### config.mk
export PLATFORM = ihp-sg13g2
export DESIGN_NAME = key_scan_writer
export DESIGN_NICKNAME = d
export VERILOG_FILES = /design/src/rtl/key_scan_writer.sv
export SDC_FILE = /design/constraint.sdc
export NUM_CORES = 1
export LEC_CHECK = 0
export BUFFER_PORTS_ARGS = -buffer_cell sg13g2_buf_2
export CAP_MARGIN = 10
export CORE_UTILIZATION = 55
export CTS_CLUSTER_SIZE = 6
export DETAILED_ROUTE_END_ITERATION = 8
export HOLD_SLACK_MARGIN = 0.1
export PLACE_DENSITY = 0.73
export SKIP_LAST_GASP = 1
export SLEW_MARGIN = 25
export SYNTH_ARGS = -nofsm -noshare
export SYNTH_HDL_FRONTEND = slang
export SYNTH_SLANG_ARGS = --single-unit
### constraint.sdc
create_clock -name clk_50MHz -period 3.6 [get_ports clk_50MHz]
set_clock_uncertainty 0.15 [all_clocks]
set_input_delay 0.36 -clock clk_50MHz [delete_from_list [all_inputs] [get_ports clk_50MHz]]
set_output_delay 0.36 -clock clk_50MHz [all_outputs]
set_load 0.01 [all_outputs]
### src/rtl/key_scan_writer.sv
// key_scan_writer
//   Scans a 4x4 active-low key matrix, debounces each press, encodes the key
//   as an ASCII hex character ('0'..'9', 'A'..'F') and writes exactly one byte
//   per press into a FIFO. The FIFO full flag holds the write off.
//
// Handshake: wrsig is a one-cycle write strobe with dataout valid in the same
//   cycle. A write is only issued on a cycle where fifo_full was sampled low on
//   the preceding edge. There is no ready/ack; the FIFO must accept any strobe
//   issued while it reported not-full.
//
// Ports:
//   clk_50MHz  in   sole clock, rising edge
//   rst        in   synchronous active-high reset
//   key_row    in   [3:0] matrix rows, asynchronous, low = closed key
//   key_col    out  [3:0] column drive, exactly one bit low
//   fifo_full  in   FIFO full, writes held off while high
//   wrsig      out  one-cycle FIFO write strobe
//   dataout    out  [7:0] byte written, held until the next write
//
// The FSM state is held in state_q for observation by checkers.
module key_scan_writer #(
  parameter int CLK_DIV        = 50000,
  parameter int DEBOUNCE_TICKS = 20
) (
  input  logic       clk_50MHz,
  input  logic       rst,
  input  logic [3:0] key_row,
  output logic [3:0] key_col,
  input  logic       fifo_full,
  output logic       wrsig,
  output logic [7:0] dataout
);

  localparam int CNT_W = (CLK_DIV > 1) ? $clog2(CLK_DIV) : 1;
  localparam int DEB_W = $clog2(DEBOUNCE_TICKS + 1);
  localparam logic [CNT_W-1:0] TICK_LAST = CNT_W'(CLK_DIV - 1);
  localparam logic [DEB_W-1:0] DEB_DONE  = DEB_W'(DEBOUNCE_TICKS);
  localparam logic [DEB_W-1:0] DEB_ONE   = DEB_W'(1);

  typedef enum logic [1:0] {
    SCAN     = 2'd0,
    DEBOUNCE = 2'd1,
    EMIT     = 2'd2,
    RELEASE  = 2'd3
  } state_t;

  state_t           state_q, state_d;
  logic [3:0]       row_s1_q, row_s2_q;
  logic [CNT_W-1:0] cnt_q, cnt_d;
  logic [DEB_W-1:0] deb_q, deb_d;
  logic [3:0]       col_q, col_d;
  logic [1:0]       row_idx_q, row_idx_d;
  logic [1:0]       col_idx_q, col_idx_d;
  logic             wrsig_q, wrsig_d;
  logic [7:0]       data_q, data_d;

  logic       tick;
  logic       any_low;
  logic [1:0] low_row;
  logic [1:0] cur_col_idx;
  logic [3:0] col_rot;
  logic       latched_row_high;

  // ASCII hex of idx = 4*r + c.
  function automatic logic [7:0] encode(input logic [1:0] r, input logic [1:0] c);
    logic [7:0] idx;
    idx = {4'h0, r, c};
    if (idx < 8'd10) return 8'h30 + idx;
    else             return 8'h41 + (idx - 8'd10);
  endfunction

  assign tick    = (cnt_q == TICK_LAST);
  assign any_low = (row_s2_q != 4'hF);
  assign col_rot = {col_q[2:0], col_q[3]};
  assign latched_row_high = row_s2_q[row_idx_q];

  // Lowest-index low row wins when several are closed.
  always_comb begin
    low_row = 2'd0;
    if      (!row_s2_q[0]) low_row = 2'd0;
    else if (!row_s2_q[1]) low_row = 2'd1;
    else if (!row_s2_q[2]) low_row = 2'd2;
    else if (!row_s2_q[3]) low_row = 2'd3;
  end

  always_comb begin
    cur_col_idx = 2'd0;
    case (col_q)
      4'b1110: cur_col_idx = 2'd0;
      4'b1101: cur_col_idx = 2'd1;
      4'b1011: cur_col_idx = 2'd2;
      4'b0111: cur_col_idx = 2'd3;
      default: cur_col_idx = 2'd0;
    endcase
  end

  always_comb begin
    state_d   = state_q;
    cnt_d     = tick ? '0 : cnt_q + CNT_W'(1);
    deb_d     = deb_q;
    col_d     = col_q;
    row_idx_d = row_idx_q;
    col_idx_d = col_idx_q;
    wrsig_d   = 1'b0;
    data_d    = data_q;

    case (state_q)
      SCAN: begin
        if (tick) begin
          if (any_low) begin
            row_idx_d = low_row;
            col_idx_d = cur_col_idx;
            deb_d     = DEB_ONE;
            state_d   = DEBOUNCE;
          end else begin
            col_d = col_rot;
          end
        end
      end
      DEBOUNCE: begin
        if (tick) begin
          if (!latched_row_high) begin
            deb_d = deb_q + DEB_ONE;
            if (deb_q + DEB_ONE == DEB_DONE) state_d = EMIT;
          end else begin
            deb_d   = '0;
            col_d   = col_rot;
            state_d = SCAN;
          end
        end
      end
      EMIT: begin
        // Not tick-gated: the write goes out on the first not-full edge.
        if (!fifo_full) begin
          wrsig_d = 1'b1;
          data_d  = encode(row_idx_q, col_idx_q);
          deb_d   = '0;
          state_d = RELEASE;
        end
      end
      RELEASE: begin
        if (tick) begin
          if (latched_row_high) begin
            deb_d = deb_q + DEB_ONE;
            if (deb_q + DEB_ONE == DEB_DONE) begin
              deb_d   = '0;
              col_d   = col_rot;
              state_d = SCAN;
            end
          end else begin
            deb_d = '0;
          end
        end
      end
      default: state_d = SCAN;
    endcase
  end

  always_ff @(posedge clk_50MHz) begin
    if (rst) begin
      state_q   <= SCAN;
      row_s1_q  <= 4'hF;
      row_s2_q  <= 4'hF;
      cnt_q     <= '0;
      deb_q     <= '0;
      col_q     <= 4'b1110;
      row_idx_q <= 2'd0;
      col_idx_q <= 2'd0;
      wrsig_q   <= 1'b0;
      data_q    <= 8'h00;
    end else begin
      state_q   <= state_d;
      row_s1_q  <= key_row;
      row_s2_q  <= row_s1_q;
      cnt_q     <= cnt_d;
      deb_q     <= deb_d;
      col_q     <= col_d;
      row_idx_q <= row_idx_d;
      col_idx_q <= col_idx_d;
      wrsig_q   <= wrsig_d;
      data_q    <= data_d;
    end
  end

  assign key_col = col_q;
  assign wrsig   = wrsig_q;
  assign dataout = data_q;

endmodule

After elaboration in Yosys (flattened, before gate mapping)
Cells that the tools add are included.
{"block": "classes", "bitwise": 2, "eq_ne": 19, "add_sub_neg": 5, "order_cmp": 2, "mux": 36, "reduce_logical": 9}
{"operator": "5-bit 2-to-1 mux", "count": 8}
{"operator": "4-bit 2-to-1 mux", "count": 7}
{"operator": "2-bit 2-to-1 mux", "count": 13}
{"operator": "5-bit case mux with 4 select lines", "count": 1}
{"operator": "2-bit != test, second input constant", "count": 9}
{"operator": "16-bit by 1-bit adder with 16-bit output, second input constant", "count": 1}
{"operator": "16-bit equality test, second input constant", "count": 1}
{"operator": "8-bit AND reduction", "count": 2}
{"operator": "4-bit case mux with 3 select lines", "count": 1}
{"operator": "7-bit by 8-bit adder with 8-bit output, first input constant", "count": 1}
{"operator": "4-bit equality test, second input constant", "count": 2}
{"operator": "8-bit 2-to-1 mux", "count": 1}
{"operator": "2-bit case mux with 4 select lines", "count": 1}
{"operator": "6-bit by 4-bit adder with 7-bit output, first input constant", "count": 1}
{"operator": "2-bit case mux with 3 select lines", "count": 1}
{"operator": "5-bit by 1-bit adder with 5-bit output, second input constant", "count": 1}
{"operator": "5-bit equality test, second input constant", "count": 1}
{"operator": "5-bit AND reduction", "count": 1}
{"operator": "4-bit by 4-bit subtractor with 5-bit output, second input constant", "count": 1}
{"operator": "2-bit equality test, second input constant", "count": 2}
{"operator": "4-bit by 3-bit equality test with 1-bit output, second input constant", "count": 1}
{"operator": "4-bit < comparator, second input constant", "count": 1}
{"operator": "4-bit != test, second input constant", "count": 1}
{"operator": "2-bit OR reduction", "count": 2}
{"operator": "10 further kinds", "count": 12}
{"block": "word_totals", "elab_cells": 83, "out_inout_bits": 13, "register_bits": 48, "inputBits": 7}

Logic depth before layout (Yosys ltp)
{"block": "depth", "depth_word": 6, "ltp_mapped": 7, "mapped_depth_nobuf": 5}

Worst setup path after synthesis
Ideal clock, no wire load.
{"block": "synth_timing", "path_kind": "reg2reg", "start": "register cnt_q[0]", "end": "register col_q[2] (netlist: key_col[2])", "period_less_slack_ns": 1.366, "setup_time_ns": 0.122, "setup_slack_ns": 2.234, "t_required_ns": 3.328, "n_path_buf": 1, "arrival_time_ns": 1.094, "path_stages_with_launch": 7, "cell_sequence": "dfrbpq_1 and4_1 buf_8 and4_2 and2_1 and2_1 mux2_1"}
{"block": "synth_between", "elab_chain_cells": 3, "word_cells_on_any_way": 5, "classes_between": "4 x eq/ne; 1 x reduce/logical"}
{"item": "start: declaration", "line_no": "49", "rtl": "logic [CNT_W-1:0] cnt_q, cnt_d;"}
{"item": "start signal: assignment", "line_no": "175", "rtl": "cnt_q <= cnt_d;"}
{"item": "16-bit equality test *", "line_no": "72", "rtl": "assign tick = (cnt_q == TICK_LAST);"}
{"item": "2-bit != test (no line)"}
{"item": "8-bit AND reduction (no line) *"}
{"item": "end signal: assignment", "line_no": "177", "rtl": "col_q <= col_d;"}
{"item": "end: declaration", "line_no": "51", "rtl": "logic [3:0] col_q, col_d;"}
Mark *: on every way between the ends. The rest lies on a longest branch, timed or not.
A chain may end at the register's enable or synchronous reset.

Worst setup path after layout
{"block": "layout_timing", "start": "register cnt_q[0]", "end": "register cnt_q[10]"}
{"block": "layout_between", "elab_chain_cells": 2, "word_cells_on_any_way": 3, "classes_between": "1 x add/sub; 1 x eq/ne; 1 x reduce/logical"}
{"item": "branches (longest 2 deep; another with 16-bit by 1-bit adder with 16-bit output)"}
Several ways; the timed one is not identified.

==> results.sh <==
export IMPL_r2r_cells=6
export IMPL_slew_headroom_pct=87.26
export IMPL_endpoint_kind="flip-flop"
export IMPL_required_ps=3560
export IMPL_cts_resized=0
export IMPL_hold_end="row_s2_q[2]"
export IMPL_vias=1889
export IMPL_rsz0062_at_grt="no"
export IMPL_fp_coreArea_mm2=0.007762
export IMPL_area_growth_pct=12.73
export IMPL_fin_setup_tns_ps=0
export IMPL_yosysWarnings=1
export IMPL_fmax_ghz=0.6679
export IMPL_peakVddDrop_mv=2.356
export IMPL_drv_slew=0
export IMPL_min_path_type="flip-flop to flip-flop"
export IMPL_crit_path_start_kind="flip-flop"
export IMPL_rows=23
export IMPL_syn_inst=264
export IMPL_grt_overflow_total=0
export IMPL_drv_fanout=0
export IMPL_cts_tree="done"
export IMPL_final_setup_worst_slack_ps=2103
export IMPL_via_per_inst=5.605
export IMPL_path_buf_inv=1
export IMPL_regToRegSetupSlack_ps=2100
export IMPL_final_hold_viol_count=0
export IMPL_holdPathStages=1
export IMPL_postCtsSetupBuffers=0
export IMPL_min_period_ps=1497
export IMPL_r2r_end="cnt_q[10]"
export IMPL_grt_pass1_wl_mm=11.12
export IMPL_arrival_ps=1460
export IMPL_slowest_delay_ps=230
export IMPL_grt_max_degree=9
export IMPL_drtIter0Drc=87
export IMPL_diodes=0
export IMPL_taps=0
export IMPL_fp_dieW_um=124.9
export IMPL_maxCapViolations=0
export IMPL_path_depth=6
export IMPL_crit_type="flip-flop to flip-flop"
export IMPL_path_clk_slew_ps=50
export IMPL_critPathSlowestCell="dfrbpq_1"
export IMPL_cts_buffers_inserted=9
export IMPL_ys_seq_elements=46
export IMPL_crit_fanout=8
export IMPL_drc=0
export IMPL_cp_cell_sequence="and4_1 > and4_2 > and2_1 > or2_1 > buf_1 > nor2_1"
export IMPL_powerDensity_mw_per_mm2=183.4
export IMPL_worstMarginPinSlew_ps=319.4
export IMPL_place_ws_ps=2117
export IMPL_grt_pass1_vias=1861
export IMPL_clock_latency_ps=230
export IMPL_finalPower_uw=919.0
export IMPL_routed_wl_mm=6.769
export IMPL_cts_root_buf="buf_4"
export IMPL_syn_area_mm2=0.004445
export IMPL_setup_viol=0
export IMPL_utilization_pct=64.56
export IMPL_ys_flop_type="dfrbpq_1"
export IMPL_gp_congestion=0.4582
export IMPL_die_h_um=124.9
export IMPL_ys_types=35
export IMPL_cp_top_family="simple AND/OR/NAND/NOR gates"
export IMPL_min_from="row_s1_q[2]"
export IMPL_cts_hold_buffers=0
export IMPL_fin_nets=344
export IMPL_cp_startpoint="cnt_q[0]"
export IMPL_clock_sinks=46
export IMPL_grt_usage_pct=6.352
export IMPL_hpwl_mm=5.127
export IMPL_seq_area_frac_synth_pct=50.69
export IMPL_routedWlPerCell_um=20.09
export IMPL_status="completed"
export IMPL_htreeDepth=3
export IMPL_cts_path_max_buffers=2
export IMPL_postSynthAreaPerCell_um2=16.84
export IMPL_die_area_mm2=0.01560
export IMPL_r2r_start="cnt_q[0]"
export IMPL_firstDrtPassIters=4
export IMPL_p_leak_nw=187.1
export IMPL_num_io_pins=20
export IMPL_drive_gt1_share_pct=9.792
export IMPL_numPortBuffers=18
export IMPL_start_util_pct=57.27
export IMPL_antenna_left=0
export IMPL_fin_crit_sh_pct=41.59
export IMPL_antenna_found_initial=0
[cells in the mapped netlist, types with 2 or more instances]
cell type | instances | share of area, %
nand4_1 | 9 | 2.2
a21oi_1 | 18 | 3.7
xnor2_1 | 8 | 2.6
and4_2 | 2 | 0.73
nor2b_1 | 5 | 1.0
or4_2 | 2 | 0.73
inv_1 | 9 | 1.1
buf_4 | 3 | 0.98
xor2_1 | 9 | 2.9
nand2_1 | 17 | 2.8
buf_1 | 8 | 1.3
nand2b_1 | 6 | 1.2
and4_1 | 3 | 0.98
mux2_1 | 7 | 2.9
nor4_1 | 4 | 0.98
buf_2 | 2 | 0.41
buf_8 | 2 | 1.1
a22oi_1 | 2 | 0.49
or3_1 | 4 | 1.1
nor2_1 | 35 | 5.7
o21ai_1 | 11 | 2.2
a221oi_1 | 4 | 1.3
and2_1 | 5 | 1.0
nor3_1 | 11 | 2.2
dfrbpq_1 | 46 | 51
nand3_1 | 10 | 2.0
or2_1 | 14 | 2.9
[through the flow]
step                instance area [um^2]  hold WS (ps)  std cells
floorplan                           4772         116.5        309
global placement                    4870         117.7        326
detailed placement                  4870         121.9        326
CTS                                 5011         132.6        337
global route                        5011         116.8        337
finish                              5011         136.8        337
[power breakdown]
part / internal, mW / total [mW] / switching [mW]
sequential: 0.684 / 0.687 / 0.00358
clock: 0.0936 / 0.204 / 0.110
combinational: 0.00979 / 0.0275 / 0.0177
total: 0.787 / 0.919 / 0.132
[cell families (layout without fill, tap and decap cells)]
logic type / Yosys count / count (layout) / synth area share [%]
other: 2 / 47 / 0.3265
and+or+nand+nor: 131 / 131 / 26.86
buffers and inverters: 24 / 52 / 4.857
muxes: 8 / 8 / 3.714
AOI/OAI and AO/OA: 36 / 36 / 7.998
xor gates and xnor gates: 17 / 17 / 5.551
DFF: 46 / 46 / 50.69
[final cells by class]
class | instances | area, um^2
inverters | 9 | 48.99
multi-input cells | 192 | 1961
fillers | 420 | 2751
clock inverters | 2 | 10.89
clock buffers | 9 | 130.6
flip-flops and latches | 46 | 2253
tie cells | 47 | 341.1
repair buffers | 32 | 264.9
[worst max-delay path by stage]
stage	to
finish	cnt_q[10]
global route	col_idx_q[0]
CTS	cnt_q[10]
detailed placement	cnt_q[10]
global placement	cnt_q[8]
floorplan	key_col[2]
[placed cells by master, fill, tap and decap left out]
| cell type | synthesis | layout |
|---|---|---|
| and2_1 | 5 | 5 |
| buf_4 | 3 | 9 |
| or4_2 | 2 | 2 |
| tielo | 1 | 1 |
| xnor2_1 | 8 | 8 |
| nor2b_1 | 5 | 5 |
| nand3b_1 | 1 | 1 |
| a221oi_1 | 4 | 4 |
| tiehi | 1 | 46 |
| buf_2 | 2 | 18 |
| inv_1 | 9 | 11 |
| a21o_1 | 1 | 1 |
| nor2_1 | 35 | 35 |
| xor2_1 | 9 | 9 |
| nor3_2 | 1 | 1 |
| nand2b_1 | 6 | 6 |
| nand3_1 | 10 | 10 |
| a21oi_1 | 18 | 18 |
| and4_1 | 3 | 3 |
| a22oi_1 | 2 | 2 |
| o21ai_1 | 11 | 11 |
| or2_1 | 14 | 14 |
| nor4_1 | 4 | 4 |
| and4_2 | 2 | 2 |
| mux4_1 | 1 | 1 |
| nand2_1 | 17 | 17 |
| dfrbpq_1 | 46 | 46 |
| nor3_1 | 11 | 11 |
| nand2_2 | 1 | 1 |
| and3_1 | 1 | 1 |
| nand4_1 | 9 | 9 |
| buf_1 | 8 | 14 |
| mux2_1 | 7 | 7 |
| or3_1 | 4 | 4 |
[layer usage]
metal	track usage [%]	part of all wire [%]	wire length, um
Metal3	8.538	40	2699
Metal2	18.15	58	3932
Metal4	0	2.0	132
Metal5	0	0.059	4
[flip-flops by register name (all words and copies together), names as in the netlist, 4 cells and up]
signal and count:
row_s1_q 4, dataout 6, key_col 4, cnt_q 16
deb_q 5, row_s2_q 4
Note: power is estimated with default switching activity, not from simulation.
